===== config.mk =====
export PLATFORM = asap7
export DESIGN_NAME = llc_cmd_dispatch
export DESIGN_NICKNAME = d
export VERILOG_FILES = /design/src/rtl/llc_cmd_dispatch.sv
export SDC_FILE = /design/constraint.sdc
export NUM_CORES = 1
export LEC_CHECK = 0
export ABC_AREA = 1
export BUFFER_PORTS_ARGS = -buffer_cell BUFx3_ASAP7_75t_R
export CELL_PAD_IN_SITES_DETAIL_PLACEMENT = 1
export CELL_PAD_IN_SITES_GLOBAL_PLACEMENT = 1
export CORE_MARGIN = 0.5
export CORE_UTILIZATION = 46
export CORNER = BC
export DETAILED_ROUTE_END_ITERATION = 10
export PLACE_DENSITY_LB_ADDON = 0.1
export SLEW_MARGIN = 10
export SYNTH_ARGS = -nofsm -noshare
export SYNTH_HDL_FRONTEND = slang
export SYNTH_SLANG_ARGS = --single-unit

===== constraint.sdc =====
# times in ps, capacitances in fF
create_clock -name clk -period 685 [get_ports clk]
set_input_delay 0 -clock clk [delete_from_list [all_inputs] [get_ports clk]]
set_output_delay 0 -clock clk [all_outputs]
set_load 2 [all_outputs]

===== src/rtl/llc_cmd_dispatch.sv =====
// LLC trace command front end: in-order command FIFO, address decode, one-at-a-time cache request issue, clear/print sequencing.
// Latency: a command accepted into an empty FIFO with the FSM idle is popped on the next edge, so req_valid rises two edges after it is presented.
// Backpressure: cmd_ready = FIFO not full (no pass-through when full); req_* held stable until req_ready; clear/print wait for their done pulses.
module llc_cmd_dispatch #(
    parameter  int ADDR_SIZE   = 32,
    parameter  int OFFSET_SIZE = 6,
    parameter  int INDEX_SIZE  = 14,
    parameter  int FIFO_DEPTH  = 8,
    localparam int TAG_SIZE    = ADDR_SIZE - INDEX_SIZE - OFFSET_SIZE
) (
    input  logic                   clk,
    input  logic                   rst,
    input  logic                   cmd_valid,
    output logic                   cmd_ready,
    input  logic [3:0]             cmd_code,
    input  logic [ADDR_SIZE-1:0]   cmd_addr,
    output logic                   req_valid,
    input  logic                   req_ready,
    output logic [3:0]             req_code,
    output logic                   req_snoop,
    output logic [TAG_SIZE-1:0]    req_tag,
    output logic [INDEX_SIZE-1:0]  req_index,
    output logic [OFFSET_SIZE-1:0] req_offset,
    output logic                   clear_start,
    input  logic                   clear_done,
    output logic                   print_req,
    input  logic                   print_done,
    output logic                   busy,
    output logic                   err_illegal,
    output logic [15:0]            illegal_cnt
);

    localparam int PTR_W = $clog2(FIFO_DEPTH);
    localparam logic [PTR_W:0] PTR_ONE = {{PTR_W{1'b0}}, 1'b1};

    localparam logic [2:0] ST_IDLE       = 3'd0;
    localparam logic [2:0] ST_ISSUE      = 3'd1;
    localparam logic [2:0] ST_CLEAR_REQ  = 3'd2;
    localparam logic [2:0] ST_CLEAR_WAIT = 3'd3;
    localparam logic [2:0] ST_PRINT_WAIT = 3'd4;

    typedef struct packed {
        logic [3:0]           code;
        logic [ADDR_SIZE-1:0] addr;
    } cmd_t;

    // FIFO storage; pointers carry an extra wrap bit to tell full from empty
    cmd_t           mem_q [FIFO_DEPTH];
    cmd_t           mem_d [FIFO_DEPTH];
    logic [PTR_W:0] wr_ptr_q, wr_ptr_d;
    logic [PTR_W:0] rd_ptr_q, rd_ptr_d;
    logic           fifo_empty, fifo_full;
    cmd_t           head;

    logic [2:0]             state_q, state_d;
    logic [3:0]             req_code_q, req_code_d;
    logic                   req_snoop_q, req_snoop_d;
    logic [TAG_SIZE-1:0]    req_tag_q, req_tag_d;
    logic [INDEX_SIZE-1:0]  req_index_q, req_index_d;
    logic [OFFSET_SIZE-1:0] req_offset_q, req_offset_d;
    logic                   err_illegal_q, err_illegal_d;
    logic [15:0]            illegal_cnt_q, illegal_cnt_d;

    logic cmd_legal, cmd_fire, push, pop, illegal_fire;

    assign fifo_empty = (wr_ptr_q == rd_ptr_q);
    assign fifo_full  = (wr_ptr_q[PTR_W] != rd_ptr_q[PTR_W]) &&
                        (wr_ptr_q[PTR_W-1:0] == rd_ptr_q[PTR_W-1:0]);
    assign head       = mem_q[rd_ptr_q[PTR_W-1:0]];

    // Ready is withheld while reset is asserted so every output reads 0 in reset
    assign cmd_ready    = !fifo_full && !rst;
    assign cmd_legal    = (cmd_code <= 4'd6) || (cmd_code == 4'd8) || (cmd_code == 4'd9);
    assign cmd_fire     = cmd_valid && cmd_ready;
    assign push         = cmd_fire && cmd_legal;
    assign illegal_fire = cmd_fire && !cmd_legal;

    // FIFO write/read pointer and storage update
    always_comb begin
        mem_d    = mem_q;
        wr_ptr_d = wr_ptr_q;
        rd_ptr_d = rd_ptr_q;
        if (push) begin
            mem_d[wr_ptr_q[PTR_W-1:0]].code = cmd_code;
            mem_d[wr_ptr_q[PTR_W-1:0]].addr = cmd_addr;
            wr_ptr_d = wr_ptr_q + PTR_ONE;
        end
        if (pop) begin
            rd_ptr_d = rd_ptr_q + PTR_ONE;
        end
    end

    // Illegal codes are consumed but only counted and flagged
    always_comb begin
        err_illegal_d = illegal_fire;
        illegal_cnt_d = illegal_cnt_q;
        if (illegal_fire && (illegal_cnt_q != 16'hFFFF)) begin
            illegal_cnt_d = illegal_cnt_q + 16'd1;
        end
    end

    // Dispatch FSM: pop only from IDLE so nothing overlaps a pending request, clear or print
    always_comb begin
        state_d      = state_q;
        pop          = 1'b0;
        req_code_d   = req_code_q;
        req_snoop_d  = req_snoop_q;
        req_tag_d    = req_tag_q;
        req_index_d  = req_index_q;
        req_offset_d = req_offset_q;
        case (state_q)
            ST_IDLE: begin
                if (!fifo_empty) begin
                    pop = 1'b1;
                    if (head.code <= 4'd6) begin
                        state_d      = ST_ISSUE;
                        req_code_d   = head.code;
                        req_snoop_d  = (head.code >= 4'd3);
                        req_tag_d    = head.addr[ADDR_SIZE-1 -: TAG_SIZE];
                        req_index_d  = head.addr[OFFSET_SIZE +: INDEX_SIZE];
                        req_offset_d = head.addr[OFFSET_SIZE-1:0];
                    end else if (head.code == 4'd8) begin
                        state_d = ST_CLEAR_REQ;
                    end else if (head.code == 4'd9) begin
                        state_d = ST_PRINT_WAIT;
                    end
                end
            end
            ST_ISSUE: begin
                if (req_ready) state_d = ST_IDLE;
            end
            ST_CLEAR_REQ: begin
                // clear_done arriving here belongs to nothing we asked for yet
                state_d = ST_CLEAR_WAIT;
            end
            ST_CLEAR_WAIT: begin
                if (clear_done) state_d = ST_IDLE;
            end
            ST_PRINT_WAIT: begin
                if (print_done) state_d = ST_IDLE;
            end
            default: state_d = ST_IDLE;
        endcase
    end

    // State registers; reset abandons all in-flight work and empties the FIFO
    always_ff @(posedge clk or posedge rst) begin
        if (rst) begin
            for (int i = 0; i < FIFO_DEPTH; i++) mem_q[i] <= '0;
            wr_ptr_q      <= '0;
            rd_ptr_q      <= '0;
            state_q       <= ST_IDLE;
            req_code_q    <= '0;
            req_snoop_q   <= 1'b0;
            req_tag_q     <= '0;
            req_index_q   <= '0;
            req_offset_q  <= '0;
            err_illegal_q <= 1'b0;
            illegal_cnt_q <= '0;
        end else begin
            mem_q         <= mem_d;
            wr_ptr_q      <= wr_ptr_d;
            rd_ptr_q      <= rd_ptr_d;
            state_q       <= state_d;
            req_code_q    <= req_code_d;
            req_snoop_q   <= req_snoop_d;
            req_tag_q     <= req_tag_d;
            req_index_q   <= req_index_d;
            req_offset_q  <= req_offset_d;
            err_illegal_q <= err_illegal_d;
            illegal_cnt_q <= illegal_cnt_d;
        end
    end

    // Handshake outputs decode straight from the state flop so reset drops them at once
    assign req_valid   = (state_q == ST_ISSUE);
    assign clear_start = (state_q == ST_CLEAR_REQ);
    assign print_req   = (state_q == ST_PRINT_WAIT);
    assign busy        = !fifo_empty || (state_q != ST_IDLE);
    assign req_code    = req_code_q;
    assign req_snoop   = req_snoop_q;
    assign req_tag     = req_tag_q;
    assign req_index   = req_index_q;
    assign req_offset  = req_offset_q;
    assign err_illegal = err_illegal_q;
    assign illegal_cnt = illegal_cnt_q;

endmodule


==> results of run 1 <==
layer usage:
metal  part of all wire [%]  vias up
M7                        0        -
M6                        0        0
M5                      1.8        0
M4                      6.9      111
M3                       52      787
M2                       39    10520
M1                        -     6620
registers in the layout, summed over array words and instances (netlist names):
name,flops
rd_ptr_q,4
wr_ptr_q,4
mem_q,288
req_offset,6
req_index,14
err_illegal,1
illegal_cnt,16
req_snoop,1
req_code,4
state_q,3
req_tag,12
critical path: stages, from the launching register on:
cell and delay [ps]:
DFFASRHQNx1 110, INVx3 70, NAND2x1 29, AOI21x1 11, OAI21x1 15, NAND2x1 17
NAND2x1 19, OAI21x1 17, NOR2x2 63, BUFx6f 38, NOR2x1 12, AO21x1 17
synth_stat cells (5+ instances only):
cell	n
INVx1	218
AO21x1	392
OA22x2	32
NAND2x1	52
XOR2x2	17
AOI21x1	82
BUFx3	33
NOR2x1	349
BUFx2	77
OAI21x1	31
NOR2x2	9
XNOR2x2	5
AND3x1	13
AO221x1	64
DFFASRHQNx1	353
OR2x2	9
path summary, 6_finish.rpt:
check | start | endpoint | depth (start not counted)
setup / recovery | rd_ptr_q[0] | req_tag[4] | 11
min in group clk | cmd_addr[2] | mem_q[74] | 6
hold / removal | rst | req_offset[1] | 6
hold reg to reg | illegal_cnt[4] | illegal_cnt[4] | 1
max in group asynchronous | rst | mem_q[64] | 6
setup reg to reg | rd_ptr_q[0] | req_tag[4] | 11
area by class of cell:
cell class,instances,area (sq um),area share [%]
flip-flops and latches,353,133.8,43.77
multi-input cells,1074,105.7,34.57
repair buffers,354,27.89,9.123
tie cells,353,15.44,5.050
inverters,219,9.652,3.157
clock buffers,33,8.063,2.637
well taps,174,5.074,1.660
clock inverters,1,0.1021,0.03338
cells in the final DEF (no fill, tap or decap), types with 6 or more instances in the layout:
cell and n:
AND3x1 13, AO21x1 392, AO221x1 64, AOI21x1 82, BUFx16f 18, BUFx2 240, BUFx3 113, BUFx6f 6
BUFx8 7, DFFASRHQNx1 353, INVx1 216, NAND2x1 52, NOR2x1 348, NOR2x2 10, OA22x2 32, OAI21x1 31
OR2x2 9, TIEHIx1 353, XOR2x2 17
cells by family (layout without fill, tap and decap cells):
group                     count (synthesis)  after routing
DFF                                     353            353
AOI/OAI and AO/OA                       606            606
other                                     1            353
buffers and inverters                   334            607
and+or+nand+nor                         444            444
xor gates and xnor gates                 24             24
per-stage QoR:
| step | worst slack [ps] | hold slack, ps | instances |
|---|---|---|---|
| finish | 218.3 | 1.361 | 2561 |
| global route | 201.2 | 0.1522 | 2561 |
| CTS | 227.9 | 0.06328 | 2561 |
| detailed placement | 235.8 | 18.23 | 2292 |
| global placement | 235.7 | 18.40 | 2292 |
| floorplan | 8.844 | 2.917 | 2114 |
repair_timing:
action,in CTS,in global routing
resized for setup,0,0
endpoints found under the hold margin,365,0
hold buffers,235,0
power groups by stage:
stage | Combinational, uW | Sequential (uW) | Clock (uW)
floorplan | 1760 | 1720 | 0
global route | 2210 | 1750 | 625
global placement | 1990 | 1740 | 0
CTS | 2100 | 1730 | 606
detailed placement | 2010 | 1740 | 0
finish | 2100 | 1720 | 599
==> results.json, run 1 <==
{
  "wl_m3_um": 3007,
  "combPwrFrac_pct": 47.5,
  "fillCellCount": 3895,
  "nets": 2417,
  "irDropWorstVdd_uv": 4253,
  "first_global_vias": 17230,
  "swShare_pct": 36.96,
  "finalSetupViolCount": 0,
  "initial_utilization_pct": 46.49,
  "synth_area_leader_cell": "DFFASRHQNx1",
  "synth-simple-area-share_pct": 15.39,
  "synth_compound_area_share_pct": 24.01,
  "use_m4_pct": 1.237,
  "num_rows": 87,
  "io_pins": 101,
  "placed_area_sq_um": 280.4,
  "async_reset_ff_share_pct": 100.0,
  "vias": 18030,
  "port-buffer-count": 100,
  "total_power_uw": 4424,
  "r2r_setup_slack_ps": 218,
  "rsz0062_at_grt": "false",
  "die_h_um": 24.70,
  "first_iter_violations": 325,
  "cts_setup_buffers": 0,
  "fin_crit_ps": 466.7,
  "required_ps": 746,
  "grt_util_all_layers_pct": 11.33,
  "relSlewSlack_pct": 27.34,
  "hold_class": "in2async",
  "max_slew.worst_pin.slew_ps": 232.5,
  "clock-sinks": 353,
  "ys_ff_latch": 353,
  "end_kind": "register",
  "arrival_ps": 528,
  "grt_busiest_layer": "M2",
  "numCtsBuffers": 20,
  "pwr-share-clk_pct": 13.5,
  "routed_wirelength_um": 5747,
  "gp_congestion": 0.5355,
  "fp.coreArea_sq_um": 555.6,
  "ant_nets": 0,
  "fin_crit_sh_pct": 68.13,
  "clock_latency_ps": 70,
  "drc": 0,
  "wl_m4_um": 395,
  "m2_usage_pct": 27.60,
  "synth_area_sq_um": 258.3,
  "die_w_um": 24.70,
  "drv_cap": 0,
  "power.density_mw_per_mm2": 14470,
  "grt_first_pass_wirelength_um": 9113,
  "root_buffer": "BUFx8",
  "slew_violations": 0,
  "grt_overflow": 0,
  "worstSetupPathType": "reg2reg",
  "leakage_uw": 0.1355,
  "post_drt_wl_per_cell_um": 2.244,
  "grt_max_degree": 127,
  "diodes": 0,
  "die-area_sq_um": 609.9,
  "clk_pin_slew_ps": 13,
  "yosys-top-cells-area": "DFFASRHQNx1 52%, AO21x1 13%, NOR2x1 12%",
  "synth-adder-area-share_pct": 0,
  "fin_skew_ps": 7.101,
  "start_kind": "register",
  "yosysWarnings": 1,
  "avgSynthCellArea_sq_um": 0.1466,
  "area_delta_synth_final_pct": 18.37,
  "drive_above_1_share_pct": 19.90,
  "cp_max_fo": 41,
  "tritoncts": "built",
  "first_pass_iters": 5,
  "tns_ps": 0,
  "hold_viol_final": 0,
  "status": "finished clean",
  "synth_top_area_share_pct": 51.81,
  "hpwl_um": 3210,
  "p_switching_uw": 1635,
  "synth-xor-area-share_pct": 1.501,
  "max_freq_mhz": 2143,
  "via_per_inst": 7.041,
  "htree_levels": 1,
  "final_util_pct": 55.03,
  "clk_path_buf_depth": 3,
  "wl_m2_um": 2242,
  "synth_ff_type": "DFFASRHQNx1",
  "seqPwrFrac_pct": 39.0,
  "internal_power_uw": 2789,
  "syn_inst": 1762,
  "grtUsagem3_pct": 24.79,
  "synth_comb_area_leader": "compound AO/OA/AOI/OAI gates",
  "fin_area_sq_um": 305.7,
  "synth.distinct_cells": 29,
  "seq_area_frac_synth_pct": 51.81
}
Note: power is estimated with default switching activity, not from simulation.
==> run 2, diff against run 1 <==
Settings changed: ABC_AREA 1 to 0, CORE_UTILIZATION 46 to 48.
Clock period 685 ps to 470 ps, I/O delays scaled along.
==> results.json, run 2 <==
{
  "max_freq_mhz": 2427,
  "clock-sinks": 353,
  "largest_register": "mem_q",
  "tritoncts": "built",
  "leakage_uw": 0.1569,
  "htree_levels": 1,
  "arrival_ps": 471,
  "die_w_um": 24.40,
  "fp.coreArea_sq_um": 541.7,
  "num_rows": 86,
  "yosys-top-cells-area": "DFFASRHQNx1 51%, AO21x1 8.4%, OA211x2 6.0%",
  "power.density_mw_per_mm2": 19580,
  "ys_ff_latch": 353,
  "synth_top_area_share_pct": 50.93,
  "seq_area_frac_synth_pct": 50.93,
  "seqPwrFrac_pct": 36.6,
  "internal_power_uw": 3864,
  "initial_utilization_pct": 48.50,
  "fin_crit_ps": 412.1,
  "gp_congestion": 0.5526,
  "die_h_um": 24.40,
  "fin_skew_ps": 7.440,
  "cts_setup_buffers": 0,
  "clk_path_buf_depth": 3,
  "synth.distinct_cells": 36,
  "worstSetupPathType": "reg2reg",
  "first_pass_iters": 4,
  "synth_area_sq_um": 262.7,
  "fin_crit_sh_pct": 87.67,
  "rsz0062_at_grt": "false",
  "clk_pin_slew_ps": 14,
  "holdBufCountCts": 230,
  "avgSynthCellArea_sq_um": 0.1444,
  "yosysWarnings": 1,
  "end_kind": "register",
  "swShare_pct": 36.36,
  "drv_cap": 0,
  "synthTopCellsByCount": "353 x DFFASRHQNx1, 251 x AO21x1, 204 x INVx1, 179 x NAND2x1, 140 x AND2x2",
  "finalSetupViolCount": 0,
  "drc": 0,
  "diodes": 0,
  "combPwrFrac_pct": 48.7,
  "ant_nets": 0,
  "tns_ps": 0,
  "area_delta_synth_final_pct": 18.06,
  "numCtsBuffers": 20,
  "io_pins": 101,
  "final_util_pct": 57.26,
  "grt_util_all_layers_pct": 12.63,
  "root_buffer": "BUFx8",
  "required_ps": 529,
  "synth_most_common_cell": "DFFASRHQNx1",
  "layout_common_cells": "353 x DFFASRHQNx1, 353 x TIEHIx1, 251 x AO21x1",
  "placed_area_sq_um": 284.3,
  "routed_wirelength_um": 6153,
  "first_global_vias": 17790,
  "hpwl_um": 3634,
  "first_iter_violations": 415,
  "pwr-share-clk_pct": 14.7,
  "fin_area_sq_um": 310.2,
  "die-area_sq_um": 595.1,
  "p_switching_uw": 2208,
  "async_reset_ff_share_pct": 100.0,
  "port-buffer-count": 100,
  "synth_area_leader_cell": "DFFASRHQNx1",
  "status": "finished clean",
  "irDropWorstVdd_uv": 6723,
  "cp_max_fo": 60,
  "drive_above_1_share_pct": 31.73,
  "post_drt_wl_per_cell_um": 2.359,
  "vias": 18690,
  "start_kind": "register",
  "synth_ff_type": "DFFASRHQNx1",
  "hold_class": "in2reg",
  "grt_max_degree": 120,
  "nets": 2464,
  "via_per_inst": 7.166,
  "grt_first_pass_wirelength_um": 9646,
  "clock_latency_ps": 71,
  "grt_overflow": 0,
  "relSlewSlack_pct": 9.129,
  "hold_viol_final": 0,
  "slew_violations": 0,
  "syn_inst": 1819,
  "max_slew.worst_pin.slew_ps": 290.8,
  "largest_reg_flops": 288
}
[run 2: power groups by stage]
stage | registers, uW | logic (uW) | clock network, uW
after CTS | 2220 | 2950 | 898
final | 2220 | 2960 | 891
after floorplan | 2210 | 2550 | 0
after detailed placement | 2250 | 2830 | 0
after global placement | 2240 | 2800 | 0
after global routing | 2250 | 3100 | 929
[run 2: through the flow]
step | cells | hold slack [ps] | worst slack (ps) | power [uW]
6_report | 2608 | 3.938 | 57.95 | 6072
4_1_cts | 2606 | 0.1206 | 84.25 | 6069
5_1_grt | 2608 | 1.286 | 61.89 | 6282
3_5_place_dp | 2340 | 20.91 | 91.85 | 5081
3_3_place_gp | 2340 | 20.97 | 99.31 | 5042
2_1_floorplan | 2171 | 2.916 | 45.56 | 4756
[run 2: path summary, 6_finish.rpt]
check	from	to	slack, ps	cells past startpoint
min reg2reg	req_tag[7]	req_tag[7]	40	1
max	rd_ptr_q[0]	req_offset[1]	58	9
max in group asynchronous	rst	mem_q[193]	313	8
max reg2reg	rd_ptr_q[0]	req_offset[1]	58	9
min in group asynchronous	rst	req_tag[7]	8	7
min	cmd_code[2]	mem_q[214]	4	6
[run 2: cell type report]
type	count	area [sq um]
multi-input combinational	1129	108.9
tap	172	5.016
fill	3876	231.5
tie	353	15.44
timing repair buffer	361	29.42
clock inverter	7	0.8019
sequential	353	133.8
inverter	204	9.040
clock buffer	29	7.786
[run 2: kinds of logic (layout without fill, tap and decap cells)]
kind of cell	count (synthesis)	count (layout)	share of synthesized area [%]
AOI/OAI and AO/OA	521	521	20.17
other	1	353	0.01665
and+or+nand+nor	586	586	19.86
xor gates and xnor gates	22	22	1.398
DFF	353	353	50.93
buffers and inverters	336	601	7.625
[run 2: worst max-delay path: stages (launching register included)]
cell and delay (ps):
DFFASRHQNx1 54, BUFx6f 25, BUFx16f 36, OA211x2 42
OR3x1 23, OA211x2 32, AO211x2 46, BUFx6f 33
AOI21x1 20, AOI21x1 9
[run 2: per-layer routing]
metal	part of all wire (%)	GRT usage [%]	up-vias	routed length [um]
M1	-	-	6768	-
M2	38	31.13	10850	2343
M3	52	27.25	981	3193
M4	8.2	1.589	95	502
M5	1.8	1.584	0	113
M6	0	0	0	0
M7	0	0	-	0
==> run 3, diff against run 2 <==
Settings changed: CTS_CLUSTER_SIZE from default to 30, PLACE_DENSITY from default to 0.8, PLACE_DENSITY_LB_ADDON 0.1 to default.
==> results.json, run 3 (same netlist as run 2, synthesis figures left out) <==
{
  "status": "finished clean",
  "layout_common_cells": "353 x DFFASRHQNx1, 353 x TIEHIx1, 251 x AO21x1",
  "first_pass_iters": 4,
  "holdBufCountCts": 225,
  "leakage_uw": 0.1563,
  "irDropWorstVdd_uv": 5596,
  "grt_overflow": 0,
  "tritoncts": "built",
  "largest_reg_flops": 288,
  "placed_area_sq_um": 284.3,
  "routed_wirelength_um": 6083,
  "die_h_um": 24.40,
  "via_per_inst": 7.239,
  "htree_levels": 1,
  "rsz0062_at_grt": "false",
  "root_buffer": "BUFx8",
  "hpwl_um": 3575,
  "numCtsBuffers": 20,
  "die-area_sq_um": 595.1,
  "fin_crit_ps": 389.1,
  "post_drt_wl_per_cell_um": 2.333,
  "grt_max_degree": 162,
  "port-buffer-count": 100,
  "largest_register": "mem_q",
  "clock-sinks": 353,
  "ant_nets": 0,
  "first_iter_violations": 435,
  "relSlewSlack_pct": 12.25,
  "hold_end": "mem_q[71]",
  "layoutNonFillerInstCount": 2607,
  "gp_congestion": 0.5563,
  "vias": 18870,
  "nets": 2463,
  "cts-resized-gates": 0,
  "r2r_setup_slack_ps": 81,
  "io_pins": 101,
  "clk_path_buf_depth": 3,
  "hold_class": "in2reg",
  "first_global_vias": 17840,
  "placed_cells": 2344,
  "worstHoldPathCells": 6,
  "die_w_um": 24.40,
  "clock_latency_ps": 70,
  "initial_utilization_pct": 48.50,
  "cts_setup_buffers": 0,
  "hold_viol_final": 0,
  "wl_m4_um": 548,
  "clk_pin_slew_ps": 14,
  "worstReg2RegEnd": "mem_q[199]",
  "fp.coreArea_sq_um": 541.7,
  "rr_startpoint": "rd_ptr_q[1]",
  "max_freq_mhz": 2570,
  "area_delta_synth_final_pct": 17.77,
  "wl_m2_um": 2197,
  "slew_violations": 0,
  "tns_ps": 0,
  "fin_area_sq_um": 309.4,
  "wl_m3_um": 3254,
  "required_ps": 533,
  "power.density_mw_per_mm2": 19680,
  "cp-startpoint": "rd_ptr_q[1]",
  "arrival_ps": 452,
  "end_kind": "register",
  "fin_skew_ps": 6.758,
  "max_slew.worst_pin.slew_ps": 280.8,
  "fin_crit_sh_pct": 82.79,
  "r2r_cells": 10,
  "worstSetupPathType": "reg2reg",
  "hold_ws_ps": 2.184,
  "fillCellCount": 3879,
  "drive_above_1_share_pct": 31.70,
  "grt_first_pass_wirelength_um": 9537,
  "drc": 0,
  "cp_max_fo": 78,
  "drv_cap": 0,
  "finalSetupViolCount": 0,
  "diodes": 0,
  "hp-start": "cmd_code[3]",
  "num_rows": 86,
  "grt_util_all_layers_pct": 12.42,
  "start_kind": "register"
}
## run 3: changes by cell type in the layout (fill, tap and decap cells not counted), moves of 2 or more
cell / previous run / this run
BUFx3: 114 / 124
BUFx2: 232 / 228
BUFx8: 5 / 9
BUFx12: 5 / 3
BUFx6f: 15 / 9
## run 3: critical path, cell delays in order, from the launching register on
cell         delay [ps]
DFFASRHQNx1          43
BUFx6f               35
XNOR2x1              28
AND4x1               18
OR4x1                52
NOR2x1               17
AND3x2               62
BUFx6f               32
NOR2x1               13
AO21x1               17
BUFx2                14
## run 3: how the worst max path moves through the flow
stage / endpoint / slack, ps / cells after the start
final: mem_q[199] / 81 / 10
after global routing: mem_q[199] / 76 / 10
after CTS: mem_q[61] / 96 / 10
after detailed placement: mem_q[107] / 107 / 8
after global placement: mem_q[107] / 113 / 8
after floorplan: illegal_cnt[3] / 46 / 7
## run 3: layout make-up
cell class | instances | area [sq um] | share of cell area, %
clock buffers | 31 | 8.121 | 2.625
clock inverters | 5 | 0.4228 | 0.1367
inverters | 204 | 9.040 | 2.921
multi-input cells | 1129 | 108.9 | 35.18
flip-flops and latches | 353 | 133.8 | 43.25
well taps | 172 | 5.016 | 1.621
tie cells | 353 | 15.44 | 4.990
repair buffers | 360 | 28.71 | 9.278
## run 3: power by group
group | total, uW | leakage (uW) | internal [uW] | switching [uW]
sequential | 2230 | 0.0411 | 1860 | 378
clock | 895 | 0.00828 | 487 | 407
combinational | 2960 | 0.107 | 1530 | 1430
total | 6090 | 0.156 | 3880 | 2210
## run 3: per-layer routing
metal	GRT usage [%]	vias up	part of all wire (%)
M6	0	0	0
M4	1.372	95	9.0
M1	-	6766	-
M7	0	-	0
M5	1.229	0	1.4
M2	29.70	10980	36
M3	27.91	1035	53
## run 3: stage by stage
step,power [uW],util (%),setup slack (ps)
2_1_floorplan,4756,-,45.56
3_3_place_gp,5027,52.49,112.7
3_5_place_dp,5077,52.49,107.1
4_1_cts,6064,57.10,95.82
5_1_grt,6275,57.12,75.80
6_report,6088,57.12,80.89
